This design was run with modified .lib files in place of the original ASAP7 PDK's. Gate delays, capacitances and power were changed (see the excerpt below), so these are not the results of the original ASAP7. The PDK's .lef, .gds and wire RC files are unchanged.

File: src/rtl/mem_pkg.sv
// Shared constants and types for the RV64 memory-access stage.
package mem_pkg;

  localparam logic [2:0] F3_B  = 3'b000;
  localparam logic [2:0] F3_H  = 3'b001;
  localparam logic [2:0] F3_W  = 3'b010;
  localparam logic [2:0] F3_D  = 3'b011;
  localparam logic [2:0] F3_BU = 3'b100;
  localparam logic [2:0] F3_HU = 3'b101;
  localparam logic [2:0] F3_WU = 3'b110;

  typedef enum logic [1:0] {
    StIdle,
    StBusy,
    StDone
  } mem_state_t;

endpackage

File: src/rtl/load_extend.sv
// Lane-selects a doubleword of read data and sign/zero-extends it per the load funct3.
module load_extend
  import mem_pkg::*;
(
  input  logic [63:0] rdata,
  input  logic [2:0]  off,
  input  logic [2:0]  funct3,
  output logic [63:0] ext
);

  logic [63:0] shifted;

  assign shifted = rdata >> {off, 3'b000};

  always_comb begin
    ext = shifted;
    case (funct3)
      F3_B:    ext = {{56{shifted[7]}}, shifted[7:0]};
      F3_H:    ext = {{48{shifted[15]}}, shifted[15:0]};
      F3_W:    ext = {{32{shifted[31]}}, shifted[31:0]};
      F3_BU:   ext = {56'h0, shifted[7:0]};
      F3_HU:   ext = {48'h0, shifted[15:0]};
      F3_WU:   ext = {32'h0, shifted[31:0]};
      default: ext = shifted;
    endcase
  end

endmodule

File: src/rtl/mem_stage.sv
// MEM stage: issues loads/stores over a req/ready handshake, stalls upstream while in flight,
// and hands aligned/extended results plus pass-through fields to the MEM/WB register.
module mem_stage
  import mem_pkg::*;
#(
  parameter int unsigned XLEN = 64
) (
  input  logic            clk,
  input  logic            reset_n,
  input  logic            mem_read,
  input  logic            mem_write,
  input  logic [2:0]      funct3,
  input  logic [XLEN-1:0] alu_out,
  input  logic [XLEN-1:0] rs2_data,
  input  logic [4:0]      rd,
  input  logic            mem_to_reg,
  input  logic            reg_write_en,
  output logic            mem_req,
  output logic            mem_we,
  output logic [XLEN-1:0] mem_addr,
  output logic [XLEN-1:0] mem_wdata,
  output logic [7:0]      mem_wstrb,
  input  logic            mem_ready,
  input  logic [XLEN-1:0] mem_rdata,
  output logic            stall,
  output logic            misalign_err,
  output logic [XLEN-1:0] data_out,
  output logic [XLEN-1:0] alu_out_out,
  output logic [4:0]      rd_out,
  output logic            mem_to_reg_out,
  output logic            reg_write_en_out
);

  mem_state_t      state_q, state_d;
  logic [XLEN-1:0] data_q, data_d;
  logic [XLEN-1:0] ext_data;
  logic [2:0]      off;
  logic            is_mem;
  logic            misaligned;
  logic            bad;

  assign off    = alu_out[2:0];
  assign is_mem = mem_read | mem_write;

  // Size lives in funct3[1:0] for both loads and stores.
  always_comb begin
    misaligned = 1'b0;
    case (funct3[1:0])
      2'b00:   misaligned = 1'b0;
      2'b01:   misaligned = off[0];
      2'b10:   misaligned = |off[1:0];
      default: misaligned = |off;
    endcase
  end

  assign bad = (mem_read & mem_write)
             | (mem_read & (funct3 == 3'b111))
             | (mem_write & funct3[2])
             | (is_mem & misaligned);

  assign mem_we   = mem_write;
  assign mem_addr = {alu_out[XLEN-1:3], 3'b000};

  always_comb begin
    mem_wstrb = 8'h00;
    mem_wdata = rs2_data;
    if (mem_write) begin
      case (funct3[1:0])
        2'b00: begin
          mem_wstrb = 8'h01 << off;
          mem_wdata = {8{rs2_data[7:0]}};
        end
        2'b01: begin
          mem_wstrb = 8'h03 << off;
          mem_wdata = {4{rs2_data[15:0]}};
        end
        2'b10: begin
          mem_wstrb = 8'h0F << off;
          mem_wdata = {2{rs2_data[31:0]}};
        end
        default: begin
          mem_wstrb = 8'hFF;
          mem_wdata = rs2_data;
        end
      endcase
    end
  end

  load_extend u_load_extend (
    .rdata  (mem_rdata),
    .off    (off),
    .funct3 (funct3),
    .ext    (ext_data)
  );

  always_ff @(posedge clk or negedge reset_n) begin
    if (!reset_n) begin
      state_q <= StIdle;
      data_q  <= '0;
    end else begin
      state_q <= state_d;
      data_q  <= data_d;
    end
  end

  always_comb begin
    state_d = state_q;
    unique case (state_q)
      StIdle: begin
        if (is_mem && !bad) begin
          state_d = mem_ready ? StDone : StBusy;
        end
      end
      StBusy: begin
        if (mem_ready) begin
          state_d = StDone;
        end
      end
      StDone:  state_d = StIdle;
      default: state_d = StIdle;
    endcase
  end

  always_comb begin
    data_d = data_q;
    if (mem_req && mem_ready) begin
      data_d = mem_read ? ext_data : '0;
    end
  end

  always_comb begin
    mem_req          = 1'b0;
    stall            = 1'b0;
    misalign_err     = 1'b0;
    data_out         = '0;
    reg_write_en_out = reg_write_en;
    alu_out_out      = alu_out;
    rd_out           = rd;
    mem_to_reg_out   = mem_to_reg;
    unique case (state_q)
      StIdle: begin
        if (is_mem) begin
          reg_write_en_out = 1'b0;
          if (bad) begin
            misalign_err = 1'b1;
          end else begin
            mem_req = 1'b1;
            stall   = 1'b1;
          end
        end
      end
      StBusy: begin
        mem_req          = 1'b1;
        stall            = 1'b1;
        reg_write_en_out = 1'b0;
      end
      StDone: begin
        data_out = data_q;
      end
      default: begin
        reg_write_en_out = 1'b0;
      end
    endcase
    // Reset kills handshake and writeback outputs immediately, not at the next edge.
    if (!reset_n) begin
      mem_req          = 1'b0;
      stall            = 1'b0;
      misalign_err     = 1'b0;
      data_out         = '0;
      reg_write_en_out = 1'b0;
    end
  end

endmodule

File: config.mk
export PLATFORM = asap7
export DESIGN_NAME = mem_stage
export DESIGN_NICKNAME = d
export VERILOG_FILES = /design/src/rtl/mem_pkg.sv /design/src/rtl/load_extend.sv /design/src/rtl/mem_stage.sv
export SDC_FILE = /design/constraint.sdc
export NUM_CORES = 1
export LEC_CHECK = 0
export ABC_CLOCK_PERIOD_IN_PS = 400
export BUFFER_PORTS_ARGS = -buffer_cell BUFx2_ASAP7_75t_R
export CAP_MARGIN = 20
export CORE_ASPECT_RATIO = 1.25
export CORE_MARGIN = 2
export CORE_UTILIZATION = 40
export CORNER = TC
export CTS_CLUSTER_DIAMETER = 5
export DETAILED_ROUTE_END_ITERATION = 8
export GPL_ROUTABILITY_DRIVEN = 0
export PLACE_DENSITY = 0.72
export SETUP_SLACK_MARGIN = 10.0
export SLEW_MARGIN = 10
export SYNTH_ARGS = -nofsm -noshare
export SYNTH_HDL_FRONTEND = slang
export SYNTH_SLANG_ARGS = --single-unit
export TC_NLDM_LIB_FILES = /design/modified/asap7sc7p5t_AO_RVT_TT_nldm_211120.lib /design/modified/asap7sc7p5t_INVBUF_RVT_TT_nldm_220122.lib /design/modified/asap7sc7p5t_OA_RVT_TT_nldm_211120.lib /design/modified/asap7sc7p5t_SIMPLE_RVT_TT_nldm_211120.lib /design/modified/asap7sc7p5t_SEQ_RVT_TT_nldm_220123.lib
File: constraint.sdc
# times in ps, capacitances in fF
create_clock -name clk -period 400 [get_ports clk]
set_input_delay 60 -clock clk [delete_from_list [all_inputs] [get_ports clk]]
set_output_delay 60 -clock clk [all_outputs]
set_load 10 [all_outputs]
File: asap7_excerpts/config.mk
# Some lines of asap7/config.mk
# The design's config.mk overrides what is set with ?=.
export DONT_USE_CELLS          = *x1p*_ASAP7* *xp*_ASAP7*
export DONT_USE_CELLS          += SDF* ICG*
export IO_PLACER_H             ?= M4
export IO_PLACER_V             ?= M5
export PLACE_DENSITY ?= 0.60
export MIN_ROUTING_LAYER       ?= M2
export MIN_CLK_ROUTING_LAYER   ?= M4
export MAX_ROUTING_LAYER       ?= M7
File: asap7_excerpts/tech.lef
# Some lines of asap7/lef/asap7_tech_1x_201209.lef
LAYER M1
  TYPE ROUTING ;
  DIRECTION VERTICAL ;
  PITCH 0.036 ;
  WIDTH 0.018 ;
END M1
LAYER M2
  TYPE ROUTING ;
  DIRECTION HORIZONTAL ;
  WIDTH 0.018 ;
  PITCH 0.045 0.036 ;
END M2
LAYER M3
  TYPE ROUTING ;
  DIRECTION VERTICAL ;
  PITCH 0.036 ;
  WIDTH 0.018 ;
END M3
LAYER M4
  TYPE ROUTING ;
  DIRECTION HORIZONTAL ;
  PITCH 0.048 ;
  WIDTH 0.024 ;
END M4
LAYER M5
  TYPE ROUTING ;
  DIRECTION VERTICAL ;
  PITCH 0.048 ;
  WIDTH 0.024 ;
END M5
LAYER M6
  TYPE ROUTING ;
  DIRECTION HORIZONTAL ;
  PITCH 0.064 ;
  WIDTH 0.032 ;
END M6
LAYER M7
  TYPE ROUTING ;
  DIRECTION VERTICAL ;
  PITCH 0.064 ;
  WIDTH 0.032 ;
  TYPE ROUTING ;
  DIRECTION VERTICAL ;
END M7
# Some lines of asap7/lef/asap7sc7p5t_28_R_1x_220121a.lef
SITE asap7sc7p5t
  CLASS CORE ;
  SIZE 0.054 BY 0.270 ;
END asap7sc7p5t
File: asap7_excerpts/setRC.tcl
# Some lines of asap7/setRC.tcl
# Resistance in kohm and capacitance in fF, per um of wire. Final timing uses extracted values instead.
set_layer_rc -layer M2 -resistance 4.62311E-02 -capacitance 1.84542E-01
set_layer_rc -layer M3 -resistance 3.63251E-02 -capacitance 1.53955E-01
set_layer_rc -layer M4 -resistance 2.03083E-02 -capacitance 1.89434E-01
set_layer_rc -layer M5 -resistance 1.93005E-02 -capacitance 1.71593E-01
set_layer_rc -layer M6 -resistance 1.18619E-02 -capacitance 1.76146E-01
set_layer_rc -layer M7 -resistance 1.25311E-02 -capacitance 1.47030E-01
set_wire_rc -signal -resistance 3.23151E-02 -capacitance 1.73323E-01
set_wire_rc -clock -resistance 5.13971E-02 -capacitance 1.44549E-01
File: asap7_excerpts/modified/cells.lib
/* modified .lib (not the original values) */
/* Excerpt of the modified library that the flow read. Cells: for some kinds of gate, the type with
   the most total area after synthesis of run 1. Some cells of the worst setup path after synthesis
   of run 1 are included. Delay tables are given for some arcs of that path, cut to the rows and
   columns near its slews and loads. Of an arc's conditions, only those that set its delay on the
   path are kept. Further tables are examples, with their first few index points only. All files
   have the units and conditions of the first. Other cells, attributes and tables are omitted. */
/* /design/modified/asap7sc7p5t_AO_RVT_TT_nldm_211120.lib (modified) */
library (asap7sc7p5t_AO_RVT_TT_nldm_211120) {
  delay_model : table_lookup;
  capacitive_load_unit (1,ff);
  leakage_power_unit : "1pW";
  time_unit : "1ps";
  voltage_unit : "1V";
  nom_voltage : 0.7;
  lu_table_template (delay_template_7x7_x1) {
    variable_1 : input_net_transition;
    variable_2 : total_output_net_capacitance;
  }
  power_lut_template (power_template_7x7_x1) {
    variable_1 : input_transition_time;
    variable_2 : total_output_net_capacitance;
  }
  cell (AO21x1_ASAP7_75t_R) {
    area : 0.08748;
    leakage_power () {
      value : 104.346;
    }
    pin (Y) {
      direction : output;
      function : "(A1 * A2) + (B)";
      internal_power () {
        related_pin : "B";
        when : "(!A1 * !A2)";
        rise_power (power_template_7x7_x1) {
          index_1 ("5, 10");
          index_2 ("0.72, 1.44");
          values ( \
            "0.132404, 0.137715", \
            "0.126955, 0.131965" \
          );
        }
      }
    }
    pin (A1) {
      direction : input;
      capacitance : 0.428139;
    }
    pin (A2) {
      direction : input;
      capacitance : 0.438915;
    }
    pin (B) {
      direction : input;
      capacitance : 0.439467;
    }
  }
  cell (AOI21x1_ASAP7_75t_R) {
    area : 0.11664;
    pin (Y) {
      direction : output;
      function : "(!A1 * !B) + (!A2 * !B)";
      timing () {
        related_pin : "A1";
        timing_sense : negative_unate;
        timing_type : combinational;
        cell_rise (delay_template_7x7_x1) {
          index_1 ("5, 10, 20");
          index_2 ("0.72, 1.44, 2.88");
          values ( \
            "7.4191, 9.66507, 13.9967", \
            "8.36205, 10.6215, 14.9966", \
            "10.0215, 12.5323, 16.9156" \
          );
        }
      }
    }
    pin (A1) {
      direction : input;
      capacitance : 0.85664;
    }
    pin (A2) {
      direction : input;
      capacitance : 0.741733;
    }
    pin (B) {
      direction : input;
      capacitance : 0.873465;
    }
  }
}
/* /design/modified/asap7sc7p5t_INVBUF_RVT_TT_nldm_220122.lib (modified) */
library (asap7sc7p5t_INVBUF_RVT_TT_nldm_211120) {
  lu_table_template (delay_template_7x7_x1) {
    variable_1 : input_net_transition;
    variable_2 : total_output_net_capacitance;
  }
  power_lut_template (power_template_7x7_x1) {
    variable_1 : input_transition_time;
    variable_2 : total_output_net_capacitance;
  }
  cell (BUFx2_ASAP7_75t_R) {
    area : 0.0729;
    leakage_power () {
      value : 105.048;
    }
    pin (Y) {
      direction : output;
      function : "A";
      timing () {
        related_pin : "A";
        timing_sense : positive_unate;
        timing_type : combinational;
        cell_rise (delay_template_7x7_x1) {
          index_1 ("40, 80");
          index_2 ("2.88, 5.76, 11.52");
          values ( \
            "22.3488, 26.7285, 35.0474", \
            "27.7114, 32.1228, 40.4864" \
          );
        }
      }
      internal_power () {
        related_pin : "A";
        rise_power (power_template_7x7_x1) {
          index_1 ("5, 10");
          index_2 ("1.44, 2.88");
          values ( \
            "0.152938, 0.160252", \
            "0.14973, 0.156437" \
          );
        }
      }
    }
    pin (A) {
      direction : input;
      capacitance : 0.438109;
    }
  }
  cell (INVx1_ASAP7_75t_R) {
    area : 0.04374;
    leakage_power () {
      value : 43.9966;
    }
    pin (Y) {
      direction : output;
      function : "!A";
      timing () {
        related_pin : "A";
        timing_sense : negative_unate;
        timing_type : combinational;
        cell_rise (delay_template_7x7_x1) {
          index_1 ("5, 10");
          index_2 ("0.72, 1.44, 2.88");
          values ( \
            "6.07829, 8.6603, 13.7064", \
            "7.65544, 10.222, 15.2354" \
          );
        }
      }
    }
    pin (A) {
      direction : input;
      capacitance : 0.452547;
    }
  }
}
/* /design/modified/asap7sc7p5t_OA_RVT_TT_nldm_211120.lib (modified) */
library (asap7sc7p5t_OA_RVT_TT_nldm_211120) {
  lu_table_template (delay_template_7x7_x1) {
    variable_1 : input_net_transition;
    variable_2 : total_output_net_capacitance;
  }
  cell (OA21x2_ASAP7_75t_R) {
    area : 0.10206;
    pin (Y) {
      direction : output;
      function : "(A1 * B) + (A2 * B)";
      timing () {
        related_pin : "A2";
        timing_sense : positive_unate;
        timing_type : combinational;
        cell_rise (delay_template_7x7_x1) {
          index_1 ("5, 10");
          index_2 ("1.44, 2.88");
          values ( \
            "20.8985, 24.6445", \
            "22.3981, 26.1454" \
          );
        }
      }
    }
    pin (A1) {
      direction : input;
      capacitance : 0.599059;
    }
    pin (A2) {
      direction : input;
      capacitance : 0.631682;
    }
    pin (B) {
      direction : input;
      capacitance : 0.618466;
    }
  }
  cell (OA22x2_ASAP7_75t_R) {
    area : 0.1458;
    pin (Y) {
      direction : output;
      function : "(A1 * B1) + (A1 * B2) + (A2 * B1) + (A2 * B2)";
      timing () {
        related_pin : "B1";
        timing_sense : positive_unate;
        timing_type : combinational;
        when : "(A1 * A2 * !B2)";
        cell_fall (delay_template_7x7_x1) {
          index_1 ("10, 20");
          index_2 ("1.44, 2.88");
          values ( \
            "27.8911, 31.4917", \
            "30.5367, 34.1208" \
          );
        }
      }
    }
    pin (A1) {
      direction : input;
      capacitance : 0.591014;
    }
    pin (A2) {
      direction : input;
      capacitance : 0.632732;
    }
    pin (B1) {
      direction : input;
      capacitance : 0.540164;
    }
    pin (B2) {
      direction : input;
      capacitance : 0.599032;
    }
  }
  cell (OAI22x1_ASAP7_75t_R) {
    area : 0.1458;
    leakage_power () {
      value : 160.109;
    }
    pin (Y) {
      direction : output;
      function : "(!A1 * !A2) + (!B1 * !B2)";
    }
    pin (A1) {
      direction : input;
      capacitance : 1.15589;
    }
    pin (A2) {
      direction : input;
      capacitance : 1.30486;
    }
    pin (B1) {
      direction : input;
      capacitance : 1.05705;
    }
    pin (B2) {
      direction : input;
      capacitance : 1.21153;
    }
  }
}
/* /design/modified/asap7sc7p5t_SIMPLE_RVT_TT_nldm_211120.lib (modified) */
library (asap7sc7p5t_SIMPLE_RVT_TT_nldm_211120) {
  lu_table_template (delay_template_7x7_x1) {
    variable_1 : input_net_transition;
    variable_2 : total_output_net_capacitance;
  }
  cell (AND2x2_ASAP7_75t_R) {
    area : 0.08748;
    leakage_power () {
      value : 158.773;
    }
    pin (Y) {
      direction : output;
      function : "(A * B)";
      timing () {
        related_pin : "B";
        timing_sense : positive_unate;
        timing_type : combinational;
        cell_rise (delay_template_7x7_x1) {
          index_1 ("10, 20");
          index_2 ("1.44, 2.88, 5.76, 11.52, 23.04");
          values ( \
            "23.1462, 27.1121, 34.0097, 46.9524, 72.1232", \
            "26.4991, 30.4358, 37.3538, 50.2809, 75.5289" \
          );
        }
      }
    }
    pin (A) {
      direction : input;
      capacitance : 0.473659;
    }
    pin (B) {
      direction : input;
      capacitance : 0.515796;
    }
  }
  cell (NAND2x1_ASAP7_75t_R) {
    area : 0.08748;
    leakage_power () {
      value : 143.24;
    }
    pin (Y) {
      direction : output;
      function : "(!A) + (!B)";
      timing () {
        related_pin : "A";
        timing_sense : negative_unate;
        timing_type : combinational;
        cell_rise (delay_template_7x7_x1) {
          index_1 ("5, 10");
          index_2 ("0.72, 1.44");
          values ( \
            "7.36774, 9.47232", \
            "8.58567, 10.7593" \
          );
        }
      }
    }
    pin (A) {
      direction : input;
      capacitance : 0.772343;
    }
    pin (B) {
      direction : input;
      capacitance : 0.772458;
    }
  }
  cell (NOR2x1_ASAP7_75t_R) {
    area : 0.08748;
    leakage_power () {
      value : 76.3184;
    }
    pin (Y) {
      direction : output;
      function : "(!A * !B)";
      timing () {
        related_pin : "A";
        timing_sense : negative_unate;
        timing_type : combinational;
        cell_rise (delay_template_7x7_x1) {
          index_1 ("5, 10, 20");
          index_2 ("0.72, 1.44");
          values ( \
            "7.40693, 9.64603", \
            "8.60691, 10.8637", \
            "10.5121, 13.0233" \
          );
        }
      }
    }
    pin (A) {
      direction : input;
      capacitance : 1.01137;
    }
    pin (B) {
      direction : input;
      capacitance : 1.02735;
    }
  }
  cell (OR3x1_ASAP7_75t_R) {
    area : 0.08748;
    leakage_power () {
      value : 121.507;
    }
    pin (Y) {
      direction : output;
      function : "(A) + (B) + (C)";
      timing () {
        related_pin : "A";
        timing_sense : positive_unate;
        timing_type : combinational;
        cell_rise (delay_template_7x7_x1) {
          index_1 ("5, 10, 20");
          index_2 ("0.72, 1.44");
          values ( \
            "10.9099, 13.4193", \
            "12.2839, 14.7886", \
            "14.6414, 17.1522" \
          );
        }
      }
    }
    pin (A) {
      direction : input;
      capacitance : 0.508698;
    }
    pin (B) {
      direction : input;
      capacitance : 0.475633;
    }
    pin (C) {
      direction : input;
      capacitance : 0.475879;
    }
  }
  cell (TIEHIx1_ASAP7_75t_R) {
    area : 0.04374;
    leakage_power () {
      value : 1.27141;
    }
    pin (H) {
      direction : output;
      function : "1";
    }
  }
}
/* /design/modified/asap7sc7p5t_SEQ_RVT_TT_nldm_220123.lib (modified) */
library (asap7sc7p5t_SEQ_RVT_TT_nldm_220123) {
  lu_table_template (delay_template_7x7) {
    variable_1 : input_net_transition;
    variable_2 : total_output_net_capacitance;
  }
  power_lut_template (passive_power_template_7x1) {
    variable_1 : input_transition_time;
  }
  cell (DFFASRHQNx1_ASAP7_75t_R) {
    area : 0.37908;
    leakage_power () {
      value : 227.958;
    }
    pin (QN) {
      direction : output;
      function : "IQN";
      timing () {
        related_pin : "CLK";
        timing_sense : non_unate;
        timing_type : rising_edge;
        cell_rise (delay_template_7x7) {
          index_1 ("5, 10, 20");
          index_2 ("0.72, 1.44, 2.88");
          values ( \
            "55.9017, 61.5551, 70.8517", \
            "57.7817, 63.4332, 72.7361", \
            "61.439, 67.1094, 76.4024" \
          );
        }
      }
    }
    pin (CLK) {
      direction : input;
      capacitance : 0.416609;
      internal_power () {
        when : "(!D * !RESETN * !SETN * !QN)";
        rise_power (passive_power_template_7x1) {
          index_1 ("5, 10");
          values ( \
            "0.208271, 0.206004" \
          );
        }
      }
    }
    pin (D) {
      direction : input;
      capacitance : 0.505511;
    }
    pin (RESETN) {
      direction : input;
      capacitance : 0.665811;
    }
    pin (SETN) {
      direction : input;
      capacitance : 0.971505;
    }
    ff (IQN,IQNN) {
      clear : "!SETN";
      clocked_on : "CLK";
      next_state : "!D";
      preset : "!RESETN";
    }
  }
}
The following results are with the modified .lib, not the original.
== Use of the excerpt's cells after synthesis of run 1 ==
Cells by type
  DFFASRHQNx1: number 66, area of all instances 25.019 um^2
  BUFx2: number 227, area of all instances 16.548 um^2
  AO21x1: number 100, area of all instances 8.748 um^2
  NOR2x1: number 86, area of all instances 7.523 um^2
  OAI22x1: number 49, area of all instances 7.144 um^2
  AND2x2: number 76, area of all instances 6.648 um^2
  NAND2x1: number 51, area of all instances 4.461 um^2
  OA21x2: number 35, area of all instances 3.572 um^2
  AOI21x1: number 30, area of all instances 3.499 um^2
  OA22x2: number 15, area of all instances 2.187 um^2
  OR3x1: number 21, area of all instances 1.837 um^2
  INVx1: number 27, area of all instances 1.181 um^2
  TIEHIx1: number 1, area of all instances 0.044 um^2
  types not in the excerpt (21): number 233, area of all instances 27.615 um^2
  total: number 1017, area of all instances 116.028 um^2

== Worst setup path after synthesis of run 1, arc by arc ==
No wires, ideal clock.
Launch
  kind: input port to output port
  input arrival: 60.0 ps
Arc by arc
  BUFx3: pins A->Y, edge in and out fall->fall, input transition 0.0 ps, fanout 8, load capacitance 4.84 fF, arc delay 14.2 ps, arrival at the output 74.2 ps
  OA21x2: pins A2->Y, edge in and out fall->fall, input transition 11.2 ps, fanout 2, load capacitance 1.10 fF, arc delay 25.2 ps, arrival at the output 99.3 ps
  OA22x2: pins B1->Y, edge in and out fall->fall, input transition 10.4 ps, fanout 1, load capacitance 0.86 fF, arc delay 26.5 ps, arrival at the output 125.9 ps
  AOI21x1: pins A1->Y, edge in and out fall->rise, input transition 10.3 ps, fanout 3, load capacitance 1.40 fF, arc delay 10.5 ps, arrival at the output 136.4 ps
  AND2x2: pins B->Y, edge in and out rise->rise, input transition 15.0 ps, fanout 1, load capacitance 0.63 fF, arc delay 22.6 ps, arrival at the output 159.0 ps
  OA21x2: pins A2->Y, edge in and out rise->rise, input transition 9.3 ps, fanout 3, load capacitance 1.55 fF, arc delay 22.5 ps, arrival at the output 181.5 ps
  AND2x2: pins B->Y, edge in and out rise->rise, input transition 13.7 ps, fanout 2, load capacitance 10.44 fF, arc delay 45.8 ps, arrival at the output 227.2 ps
  BUFx2: pins A->Y, edge in and out rise->rise, input transition 55.2 ps, fanout 1, load capacitance 10.00 fF, arc delay 34.9 ps, arrival at the output 262.2 ps
At the end point
  arrival: 262.2 ps
  required time: 340.0 ps
  setup slack: 77.8 ps

The following results are with the modified .lib, not the original.
==> results of run 1 <==
-- where the power goes --
part | internal (mW) | leakage [nW] | total, mW | switching [mW]
clock | 0.0493 | 1.66 | 0.126 | 0.0770
combinational | 0.149 | 79.9 | 0.384 | 0.235
sequential | 0.157 | 7.88 | 0.199 | 0.0421
total | 0.355 | 89.4 | 0.709 | 0.354
-- through the flow --
step	instance area [µm²]	utilization, %	power [mW]	worst slack [ps]
floorplan	119	-	0.596	77.8
global placement	129	45.6	0.581	39.2
detailed placement	129	45.6	0.584	37.4
CTS	131	46.2	0.709	61.0
global route	131	46.2	0.732	52.9
finish	131	46.2	0.709	63.2
-- critical path, cell delays in order --
cell and delay [ps]:
BUFx2_ASAP7_75t_R 27, BUFx6f_ASAP7_75t_R 23, BUFx3_ASAP7_75t_R 35, NOR2x1_ASAP7_75t_R 38, OA21x2_ASAP7_75t_R 36, OA21x2_ASAP7_75t_R 24
BUFx2_ASAP7_75t_R 25
-- state kept, by name, indices dropped and copies added, names as in the netlist --
signal / count
data_q: 64
state_q: 2
-- cell type report --
class	count	share of cell area [%]
multi-input cells	677	54.8
well taps	138	3.08
clock buffers	9	0.703
tie cells	69	2.31
inverters	29	0.994
repair buffers	316	18.4
clock inverters	7	0.581
flip-flops and latches	66	19.2
-- placed cells by master (no fill, tap or decap), types with 17 or more instances in the layout --
master	instances
TIEHIx1_ASAP7_75t_R	66
DFFASRHQNx1_ASAP7_75t_R	66
AND3x1_ASAP7_75t_R	39
INVx1_ASAP7_75t_R	27
OA21x2_ASAP7_75t_R	35
BUFx3_ASAP7_75t_R	25
AO22x1_ASAP7_75t_R	26
OR3x1_ASAP7_75t_R	21
OAI22x1_ASAP7_75t_R	49
NAND2x1_ASAP7_75t_R	51
AO221x1_ASAP7_75t_R	17
AO21x1_ASAP7_75t_R	99
AND2x2_ASAP7_75t_R	76
NOR2x1_ASAP7_75t_R	86
OA211x2_ASAP7_75t_R	41
BUFx2_ASAP7_75t_R	283
AND4x1_ASAP7_75t_R	35
AOI21x1_ASAP7_75t_R	30
-- synthesized netlist by cell type --
cell type	n	area (µm²)
AO21x2_ASAP7_75t_R	1	0.102
AO22x1_ASAP7_75t_R	26	3.41
AND5x1_ASAP7_75t_R	1	0.117
OA22x2_ASAP7_75t_R	15	2.19
OR5x1_ASAP7_75t_R	1	0.117
AND2x2_ASAP7_75t_R	76	6.65
BUFx3_ASAP7_75t_R	14	1.22
INVx1_ASAP7_75t_R	27	1.18
OR4x1_ASAP7_75t_R	1	0.102
OA21x2_ASAP7_75t_R	35	3.57
AO32x1_ASAP7_75t_R	2	0.233
AO31x2_ASAP7_75t_R	7	1.63
AOI221x1_ASAP7_75t_R	5	1.02
TIELOx1_ASAP7_75t_R	1	0.0437
BUFx6f_ASAP7_75t_R	2	0.292
OAI21x1_ASAP7_75t_R	13	1.52
NOR2x1_ASAP7_75t_R	86	7.52
AOI211x1_ASAP7_75t_R	7	1.22
INVx2_ASAP7_75t_R	2	0.117
AOI22x1_ASAP7_75t_R	6	0.875
AO211x2_ASAP7_75t_R	2	0.467
AO221x1_ASAP7_75t_R	17	2.48
OR2x2_ASAP7_75t_R	10	0.875
AO21x1_ASAP7_75t_R	100	8.75
TIEHIx1_ASAP7_75t_R	1	0.0437
AND4x1_ASAP7_75t_R	35	3.57
OA211x2_ASAP7_75t_R	41	4.78
AND3x1_ASAP7_75t_R	39	3.41
OR3x1_ASAP7_75t_R	21	1.84
NAND2x1_ASAP7_75t_R	51	4.46
BUFx2_ASAP7_75t_R	227	16.5
AOI21x1_ASAP7_75t_R	30	3.50
DFFASRHQNx1_ASAP7_75t_R	66	25.0
OAI22x1_ASAP7_75t_R	49	7.14
-- how the worst max path moves through the flow --
stage | start | end | depth (start not counted)
global route | state_q[1]$_DFFE_PN0P_ | data_out[55] | 4
floorplan | funct3[0] | stall | 8
global placement | alu_out[1] | data_q[18]$_DFFE_PN0P_ | 8
finish | alu_out[0] | mem_wstrb[4] | 7
detailed placement | alu_out[1] | data_q[18]$_DFFE_PN0P_ | 8
CTS | alu_out[0] | mem_wstrb[4] | 7
-- per-layer routing --
| metal | wire length (µm) | vias up | global-route usage [%] | share of wire, % |
|---|---|---|---|---|
| M1 | - | 3708 | - | - |
| M2 | 1190 | 5560 | 19.2 | 30 |
| M3 | 1820 | 948 | 19.8 | 46 |
| M4 | 701 | 264 | 7.38 | 18 |
| M5 | 240 | 48 | 4.03 | 6.1 |
| M6 | 6 | 0 | 0.238 | 0.15 |
| M7 | 0 | - | 0 | 0 |
-- kinds of logic (layout without fill, tap and decap cells) --
kind of cell    count (synthesis)  count (layout)  synth area share, %
buf+inv                       272             361                 16.7
flops                          66              66                 21.6
other cells                     2              69               0.0754
compound gates                356             356                 37.0
simple gates                  321             321                 24.7
==> results.txt, run 1 <==
- Cell Pwr Density: around 5400 nW/µm²
- Clock sink count: between 60 and 70
* Achievable frequency: around 3000 MHz
- In this run the static leakage power is just under 90 nW.
* Worst reg2reg setup slack: 136 ps
* Chip Width: about 19 µm
- Number of storage elements in the synthesis netlist: 66
- After legalization and detailed placement, the total HPWL measured approximately 3300 µm.
* Tightest hold margin: approximately 33 ps
- Worst Hold End: state_q[1]$_DFFE_PN0P_
- Reg-to-reg critical path startpoint: state_q[1]$_DFFE_PN0P_
* Req. time, crit path: approximately 340 ps
- Cell Count, Final, Fillers Out: around 1300
* Cells after DPL: roughly 1300
- Critical path type: input port to primary output
* Detail-routed net length per standard cell: around 3.0 µm
* Synthesis Warnings: 1
- Number of max-capacitance violations reported: 0
- Vias in the first global route: 9336
- Antenna diode count: 0
* Average footprint of a synthesized cell: about 0.11 µm²
* Maximum fanout along the worst path: 44
* Clock Pin Slew Worst Setup and Hold Paths: between 15 and 20 ps
- The number of max-slew violations in the final report was 0.
- Peak supply drop: about 1.7 mV
* Die Height: around 23 µm
- Setup repair bufs after CTS: 0
- In the routed layout, each cell is associated on average with a via count of 8.03.
- Buffer cell driving the clock tree root: BUFx4_ASAP7_75t_R
- The first global-routing pass estimated 5690 µm of wire.
* Element type at the critical path start: input port
- The worst register-to-register path has a depth of 5.
- Summed negative setup slack over all endpoints: 0 ps
* Cell area after technology mapping: about 120 µm²
- Post-detailed-route count of antenna-violating nets: 0
- Worst r2r dst: data_q[57]$_DFFE_PN0P_
- Global routing consumed, over all layers together, between 10% and 20% of the routing resources.
- Setup repair after global routing left no endpoint under its margin.
* Share of the clock period used by the worst path: a little over four fifths
- Number of distinct standard cells referenced by the synthesized netlist: 34
- The later pin in the worst-skew pair is clocked with a latency of between 40 and 50 ps.
- The number of hold buffers added after CTS was 0.
- The flow ran to the end, and the final reports show no timing, DRC or antenna violations.
* Floorplan die area: 443 µm²
- CORE AREA: approximately 280 µm²
- Gate Count Post-Synth: 1017
- Post-CTS repair changed the size of 0 cells.
* Number of vias in the routed layout: 10500
- Hold Startpoint: mem_ready
- After filler insertion, the fill cell instance count of the layout stands at between 1500 and 2000.
- Slew margin rel.: between 40% and 50%
- The worst hold path was traced through 2 stages.
- From synthesis to final layout, the design area changed by 12.6%.
- Fraction of final layout cells with drive strength greater than 1: between 40% and 50%
- TritonCTS created 9 clock buffers.
- The initial utilization of the core area, before any placement, comes to around two fifths.
- The worst setup path is captured at a primary output.
- STA puts the critical path data arrival time at 277 ps.
* Path class of the lowest-slack min-delay path: input port to register
- Std-Cell Rows: between 60 and 70
- Depth of the CTS H-tree: 3
* Worst clock skew: approximately 3.1 ps
- Largest net degree at the start of global routing: 69
- At the pin with the least slew margin, the transition time is 171 ps.
- DRT iter0 DRCs: between 300 and 400
- Number of design rule violations left after detail routing: 0
- Portion of the post-synthesis area used by sequential elements: about 22%
* Number of failing setup endpoints in the final timing report: 0
* Final Routed Wirelength: 3960 µm
- Length of the first detailed-routing pass in iterations: 4
* Fin nets: roughly 1400
- No sink is reached through more buffers than the 2 on the longest clock path.
* Multi-input gate area: just over 70 µm²
- Final global-route overflow total: 0
- Reg area: about 25 µm²
- The number of hold-slack violations in the final timing report is 0.
* Count of pins on the block boundary: slightly below 500
- TritonCTS built the clock tree.
* Number of port buffers: 283
- The routed design could run at a clock period as short as 337 ps.
Power figures use the tool's default switching activity.
==> run 2: changes to the inputs <==
--- a/config.mk
+++ b/config.mk
@@ -5,7 +5,7 @@
 export SDC_FILE = /design/constraint.sdc
 export NUM_CORES = 1
 export LEC_CHECK = 0
-export ABC_CLOCK_PERIOD_IN_PS = 400
+export ABC_CLOCK_PERIOD_IN_PS = 300
 export BUFFER_PORTS_ARGS = -buffer_cell BUFx2_ASAP7_75t_R
 export CAP_MARGIN = 20
 export CORE_ASPECT_RATIO = 1.25
@@ -15,7 +15,7 @@
 export CTS_CLUSTER_DIAMETER = 5
 export DETAILED_ROUTE_END_ITERATION = 8
 export GPL_ROUTABILITY_DRIVEN = 0
-export PLACE_DENSITY = 0.72
+export PLACE_DENSITY = 0.75
 export SETUP_SLACK_MARGIN = 10.0
 export SLEW_MARGIN = 10
 export SYNTH_ARGS = -nofsm -noshare
==> constraint.sdc (replaced) <==
# times in ps, capacitances in fF
create_clock -name clk -period 300 [get_ports clk]
set_input_delay 45 -clock clk [delete_from_list [all_inputs] [get_ports clk]]
set_output_delay 45 -clock clk [all_outputs]
set_load 10 [all_outputs]
The following results are with the modified .lib, not the original.
==> run 2 against run 1 <==
Net effect: die area unchanged; sequential power up 33%; cell count rose by 1.6%; critical path depth down 2; worst hold slack lost 30 ps; via count fell by 0.48%; wire length grew 0.68%; global-route usage is 0.081 points higher; combinational power grew 36%; critical endpoint is now data_out[53].
==> results.txt, run 2 (synthesis gave the netlist of run 1 again) <==
- The run finished with clean final reports.
- The number of global-route vias before repair came to 9597 (+2.8%).
- STA classifies the critical path startpoint as a register.
- CTS placed an instance of BUFx4_ASAP7_75t_R at the clock tree root.
- The H-tree level count was 3 (unchanged).
* Type of destination of the critical path: primary output
- The number of setup violations in the final report was 0 (unchanged).
* Tightest hold margin: 3.21 ps (-30.2 ps)
- The maximum number of buffers from clock root to sink was 2 (unchanged).
- Fraction of final layout cells with drive strength greater than 1: 45.6% (+1.1 points)
- Count of cells along the worst register-to-register path: 7 (+2)
- Sequential share of power: 27.5% (-0.6 points)
* Fin nets: 1396 (+1.5%)
- Number of vias in the routed layout: 10500 (-0.48%)
- The worst reg-to-reg setup slack is 65 ps (-71 ps).
* Largest net degree at the start of global routing: 70 (+1.4%)
- Share of the clock period used by the worst path: 95.6%
* Signal arrival time at the worst endpoint: 242 ps (-35 ps)
* Synth-to-layout area growth: 15.8%
- Worst clock skew: 3.38 ps (+0.290 ps)
- Timing would allow up to around 3500 MHz.
- The number of design-rule violations left by the first detailed-router iteration came to 339 (+7.3%).
- Worst r2r dst: data_q[62]$_DFFE_PN0P_
- Peak supply drop: 2.34 mV (+38%)
* Chip Width: 19.2 µm (unchanged)
* Antenna diode count: 0 (unchanged)
* Wire length on M2: 1170 µm (-1.7%)
* Slew Viols, Final: 0 (unchanged)
- The fraction of M3 tracks used by global routing is 20.3% (+0.46 points).
- The length of the first detailed-routing pass in iterations came to 4 (unchanged).
- Final Routed Wirelength: 3990 µm (+0.68%)
- The remaining antenna violation count after routing was 0 (unchanged).
- The total congestion overflow came to 0 (unchanged).
- Maximum fanout along the worst path: 30 (-32%)
- Cell Pwr Density: 7160 nW/µm² (+32%)
- Internal portion of total power: 484 µW (+36%)
* Initial core utilization: 41.0% (unchanged)
- The area of the die was 443 µm² (unchanged).
- The number of ports placed on the die boundary came to 482 (unchanged).
- Number of max-capacitance violations reported: 0 (unchanged)
- The tightest min-delay check is of the input port to async pin type.
- CORE AREA: 283 µm² (unchanged)
- The portion of total power attributed to combinational logic came to 54.3% (+0.2 points).
- Count of endpoints failing hold in the final timing report: 0 (unchanged)
- Largest register by flop count: data_q
- The number of flip-flops in the largest register came to 64 (unchanged).
- Top Registers: data_q (64), state_q (2)
* Number of port buffers: 283 (unchanged)
- The clock-pin slew reported for the worst setup and hold paths after clock tree synthesis was 18 ps (about the same).
* Number of design rule violations left after detail routing: 0 (unchanged)
* Die Height: 23.0 µm (unchanged)
- Net switching share of the total power: 49.7% (-0.26 points)
- The clock buffer count from CTS is 9 (unchanged).
* Global-route wire length before repair: 5710 µm (+0.37%)
* Shortest period the worst path allows: between 200 and 300 ps
- Summed negative setup slack over all endpoints: 0 ps (unchanged)
- The data required time at the worst endpoint is 255 ps (-85 ps).
* Leakage power: 94.8 nW (+6.0%)
- The all-layer global routing usage came to 10.4% (+0.081 points).
* Reg-to-reg critical path startpoint: state_q[0]$_DFFE_PN0P_
* Insertion delay to the later sink of the worst-skew pair: 44 ps (about the same)
- Clock sink count: 66 (unchanged)
- Global-route track usage on M2: 18.7% (-0.56 points)
- Setup repair after global routing could not meet its margin everywhere.
- Share of power burned in the clock network: 18.1% (+0.3 points)
* Most congested layer reported by global routing: M3
- The number of core rows was 69 (unchanged).
- Slew margin rel.: 58.2% (+12 points)
- The average detailed-routed wire length per instance is 2.99 µm (-0.91%).
- The detailed-placement wirelength estimate came to 3330 µm (+1.9%).
- The wire length on M4 was 686 µm (-2.1%).
* Ratio of routed vias to standard cells: 7.87 (-2.1%)
* Slew of the pin with the lowest slew margin: 134 ps (-37.4 ps)
* Top library cells by usage in the layout, fill and taps aside: BUFx2_ASAP7_75t_R, AO21x1_ASAP7_75t_R, NOR2x1_ASAP7_75t_R, AND2x2_ASAP7_75t_R
- Number of hold-repair buffers added at the cts stage: 0 (unchanged)
- TritonCTS built the clock tree.
- The M4 usage is 7.22% (-0.16 points).
* Wire length on M3: 1840 µm (+1.2%)
- The total net switching power is 478 µW (+35%).
* Critical path type: register to primary output
* Most common library cell in the layout ignoring fill and taps: BUFx2_ASAP7_75t_R
==> run 2: how the worst max path moves through the flow <==
stage / from / endpoint / cells after the start
after detailed placement: funct3[1] / mem_wdata[40] / 6
after global placement: funct3[1] / mem_wdata[41] / 6
after CTS: state_q[0]$_DFFE_PN0P_ / data_out[46] / 5
after floorplan: alu_out[0] / mem_wstrb[5] / 8
after global routing: state_q[0]$_DFFE_PN0P_ / data_out[53] / 5
final: state_q[0]$_DFFE_PN0P_ / data_out[53] / 5
==> run 2: stage by stage <==
step	setup slack [ps]	std cells	total power [mW]	utilization [%]	instance area, µm²
detailed placement	16.6	1313	0.787	46.4	131
global placement	18.0	1313	0.782	46.4	131
CTS	13.6	1331	0.960	47.2	133
floorplan	19.8	1084	0.795	-	119
global route	3.36	1332	0.994	47.5	134
finish	13.3	1332	0.962	47.5	134
==> run 2: final cells by class <==
type	instances	area, µm²
well taps	138	4.02
flip-flops and latches	66	25.0
clock buffers	9	0.919
multi-input cells	677	71.7
tie cells	69	3.02
fillers	1557	148
inverters	29	1.30
repair buffers	337	27.1
clock inverters	7	1.25
==> run 2: layer usage <==
metal / vias up / share of wire, %
M2: 5489 / 29
M6: 2 / 0.13
M7: - / 0.15
M4: 300 / 17
M5: 23 / 6.9
M1: 3750 / -
M3: 913 / 46
==> run 2: worst max-delay path: stages, from the launching register on <==
cell and delay, ps:
DFFASRHQNx1_ASAP7_75t_R 65, INVx1_ASAP7_75t_R 14, OR3x2_ASAP7_75t_R 37, BUFx10_ASAP7_75t_R 23, NOR2x1_ASAP7_75t_R 17, BUFx4f_ASAP7_75t_R 20
==> run 2: power groups by stage <==
stage               clock [mW]  sequential (mW)  combinational (mW)
CTS                      0.174            0.265               0.520
global route             0.184            0.269               0.541
detailed placement           0            0.270               0.517
floorplan                    0            0.260               0.535
finish                   0.174            0.265               0.523
global placement             0            0.269               0.513
==> run 2: repair_timing <==
| action | CTS | global route |
|---|---|---|
| gates cloned | 0 | 0 |
| gates resized for setup | 1 | 37 |
| setup endpoints to repair | 31 | 30 |
| setup buffers | 2 | 1 |
==> run 3: changes to the inputs <==
--- a/config.mk
+++ b/config.mk
@@ -5,7 +5,7 @@
 export SDC_FILE = /design/constraint.sdc
 export NUM_CORES = 1
 export LEC_CHECK = 0
-export ABC_CLOCK_PERIOD_IN_PS = 300
+export ABC_CLOCK_PERIOD_IN_PS = 290
 export BUFFER_PORTS_ARGS = -buffer_cell BUFx2_ASAP7_75t_R
 export CAP_MARGIN = 20
 export CORE_ASPECT_RATIO = 1.25
@@ -15,7 +15,7 @@
 export CTS_CLUSTER_DIAMETER = 5
 export DETAILED_ROUTE_END_ITERATION = 8
 export GPL_ROUTABILITY_DRIVEN = 0
-export PLACE_DENSITY = 0.75
+export PLACE_DENSITY = 0.72
 export SETUP_SLACK_MARGIN = 10.0
 export SLEW_MARGIN = 10
 export SYNTH_ARGS = -nofsm -noshare
==> constraint.sdc (replaced) <==
# times in ps, capacitances in fF
create_clock -name clk -period 290 [get_ports clk]
set_input_delay 43.5 -clock clk [delete_from_list [all_inputs] [get_ports clk]]
set_output_delay 43.5 -clock clk [all_outputs]
set_load 10 [all_outputs]
The following results are with the modified .lib, not the original.
==> run 3 against run 2 <==
Net effect: power is 3.0% higher; final area rose by 0.42%; clock-buffer cell count grew 2; critical path depth up 1; cell count is 0.98% higher; register-to-register slack lost 2 ps; die area stayed put; worst setup slack improved by 2.9 ps.
==> results.txt, run 3 (synthesis gave the netlist of run 1 again) <==
- The transition time of the tightest slew-check pin is 185 ps (+51.0 ps).
- Count of endpoints failing hold in the final timing report: 0 (unchanged)
- The number of ports placed on the die boundary was 482 (unchanged).
- In the final layout, the registers with the most flip-flops are data_q (64), state_q (2).
- The peak supply drop came to 2.10 mV (-10%).
- Reg-to-reg critical path startpoint: state_q[1]$_DFFE_PN0P_
- Relative to the synthesized area, the layout overhead comes to 16.3%.
- The wire length on M4 came to 728 µm (+6.1%).
- The power density relative to cell area is 7350 nW/µm² (+2.6%).
* Die Height: 23.0 µm (unchanged)
- The post-layout net count was 1409 (+0.93%).
- Worst r2r dst: data_q[62]$_DFFE_PN0P_
* Number of flip-flops under the largest register name: 64 (unchanged)
- The final total negative setup slack was 0 ps (unchanged).
- The data arrival time of the critical path is 230 ps (-11 ps).
- The worst reg-to-reg setup slack is 63 ps (-2 ps).
- The static leakage is 96.3 nW (+1.6%).
- The all-layer global routing usage was 10.4% (+0.069 points).
* Type of destination of the critical path: primary output
- The share of layout cells above drive strength 1 came to 46.2% (+0.59 points).
* Buffer cell driving the clock tree root: BUFx4_ASAP7_75t_R
* HPWL after detailed placement: 3360 µm (+0.95%)
- The horizontal extent of the die was 19.2 µm (unchanged).
- Share of the clock period used by the worst path: between 90% and 100%
- The clock buffer count from CTS came to 9 (unchanged).
- Antenna diode count: 0 (unchanged)
- Setup repair after global routing missed its margin: no
* Worst clock skew: 2.98 ps (-0.396 ps)
- data_q holds more flip-flops than any other register.
- The number of global-route vias before repair was 9632 (+0.36%).
* Initial core utilization: 41.0% (unchanged)
- TritonCTS built the clock tree.
* Largest net degree at the start of global routing: 67 (-4.3%)
- The number of max-cap violations is 0 (unchanged).
- The net switching fraction of the power came to 48.9% (-0.82 points).
* Ratio of routed vias to standard cells: 7.95 (+1.1%)
- Number of failing setup endpoints in the final timing report: 0 (unchanged)
* Length of the first detailed-routing pass in iterations: 4 (unchanged)
- The worst relative slew slack came to 42.3% (-16 points).
- Final global-route overflow total: 0 (unchanged)
* Number of design rule violations left after detail routing: 0 (unchanged)
- Based on the critical path, the design can be clocked at up to 3650 MHz.
- Tightest hold margin: 13.7 ps (+10.5 ps)
- Number of port buffers: 283 (unchanged)
- Shortest period the worst path allows: 274 ps
- The clock-pin slew reported for the worst setup and hold paths after clock tree synthesis is 16 ps (about the same).
* Status: finished, final reports clean
- The overall via count from detail_route is 10700 (+2.1%).
* Depth of the CTS H-tree: 3 (unchanged)
* Wire length on M3: 1800 µm (-2.2%)
- Final Routed Wirelength: 4010 µm (+0.55%)
* Internal portion of total power: 507 µW (+4.7%)
* Floorplan die area: 443 µm² (unchanged)
- Global-route wire length before repair: 5740 µm (+0.54%)
* Post-detailed-route count of antenna-violating nets: 0 (unchanged)
- The power share of the clock group was 17.5% (-0.6 points).
* Element type at the critical path start: input port
* Sequential share of power: 27.8% (+0.3 points)
- CORE AREA: 283 µm² (unchanged)
- The number of clock sinks came to 66 (unchanged).
- Insertion delay to the later sink of the worst-skew pair: 44 ps (about the same)
* Top library cells by usage in the layout, fill and taps aside: BUFx2_ASAP7_75t_R, AO21x1_ASAP7_75t_R, NOR2x1_ASAP7_75t_R, AND2x2_ASAP7_75t_R, BUFx3_ASAP7_75t_R
- The average detailed-routed wire length per instance is 2.98 µm (-0.42%).
* Maximum fanout along the worst path: 17 (-43%)
- Req. time, crit path: 247 ps (-9 ps)
* Slew Viols, Final: 0 (unchanged)
- Critical path type: input port to primary output
- Wire length on M2: 1170 µm (-0.60%)
- Path class of the lowest-slack min-delay path: input port to async pin
- Std-Cell Rows: 69 (unchanged)
* DRT iter0 DRCs: 297 (-12%)
* Power share of the combinational group: 54.7% (+0.4 points)
- Longest Clk Path Bufs: 2 (unchanged)
- Most common library cell in the layout ignoring fill and taps: BUFx2_ASAP7_75t_R
- The cell count of the worst reg-to-reg path came to 6 (-1).
- Net switching power: 485 µW (+1.3%)
run 3: cell types whose count changed in the layout (fill, tap and decap cells not counted), moves of 2 or more:
cell                      change
BUFx3_ASAP7_75t_R            +23
CKINVDCx5p33_ASAP7_75t_R      -2
BUFx2_ASAP7_75t_R             -5
INVx5_ASAP7_75t_R             +2
INVx8_ASAP7_75t_R             -2
BUFx4f_ASAP7_75t_R            -5
BUFx6f_ASAP7_75t_R            +3
run 3: power by group through the flow:
stage	combinational (mW)	sequential, mW	clock, mW
after global routing	0.562	0.279	0.182
after CTS	0.539	0.275	0.174
after global placement	0.535	0.279	0
final	0.543	0.276	0.173
after floorplan	0.554	0.269	0
after detailed placement	0.537	0.279	0
run 3: worst max-delay path by stage:
| stage | from | end | slack (ps) | depth (start not counted) |
|---|---|---|---|---|
| after floorplan | alu_out[0] | mem_wstrb[5] | 13 | 8 |
| final | funct3[1] | mem_wdata[59] | 16 | 6 |
| after global routing | state_q[0]$_DFFE_PN0P_ | data_out[42] | 10 | 6 |
| after global placement | alu_out[1] | mem_req | 17 | 8 |
| after detailed placement | alu_out[1] | mem_wstrb[4] | 16 | 7 |
| after CTS | state_q[0]$_DFFE_PN0P_ | data_out[48] | 10 | 5 |
run 3: metal layers:
layer / up-vias / share of wire (%) / track usage [%]
M6: 0 / 0.12 / 0.224
M1: 3776 / - / -
M2: 5544 / 29 / 19.0
M3: 1030 / 45 / 19.9
M4: 297 / 18 / 7.46
M5: 46 / 7.7 / 5.04
M7: - / 0 / 0
run 3: critical path: stages:
cell and delay, ps:
BUFx2_ASAP7_75t_R 14, BUFx3_ASAP7_75t_R 21, NAND2x1_ASAP7_75t_R 26, AND2x2_ASAP7_75t_R 57
OA21x2_ASAP7_75t_R 36, BUFx2_ASAP7_75t_R 27
run 3: cell type report:
cell class / count / area [µm²]
Tie cell: 69 / 3.02
Inverter: 29 / 1.30
Clock inverter: 5 / 0.525
Timing Repair Buffer: 350 / 28.2
Clock buffer: 11 / 1.15
Fill cell: 1552 / 148
Tap cell: 138 / 4.02
Sequential cell: 66 / 25.0
Multi-Input combinational cell: 677 / 71.7
run 3: what timing repair did:
| item | in CTS | in global routing |
|---|---|---|
| pin swaps | 0 | 1 |
| setup buffers | 1 | 1 |
| setup endpoints to repair | 64 | 58 |
| hold buffers | 0 | 0 |
| cloned | 0 | 1 |
| resized for setup | 2 | 40 |
run 3: through the flow:
step / total power, mW / setup slack [ps] / util [%] / area, µm² / cells
finish: 0.991 / 16.2 / 47.7 / 135 / 1345
global route: 1.02 / 10.0 / 47.7 / 135 / 1345
CTS: 0.988 / 10.2 / 47.4 / 134 / 1343
detailed placement: 0.816 / 15.5 / 46.7 / 132 / 1326
global placement: 0.813 / 16.5 / 46.7 / 132 / 1326
floorplan: 0.822 / 12.8 / - / 119 / 1084
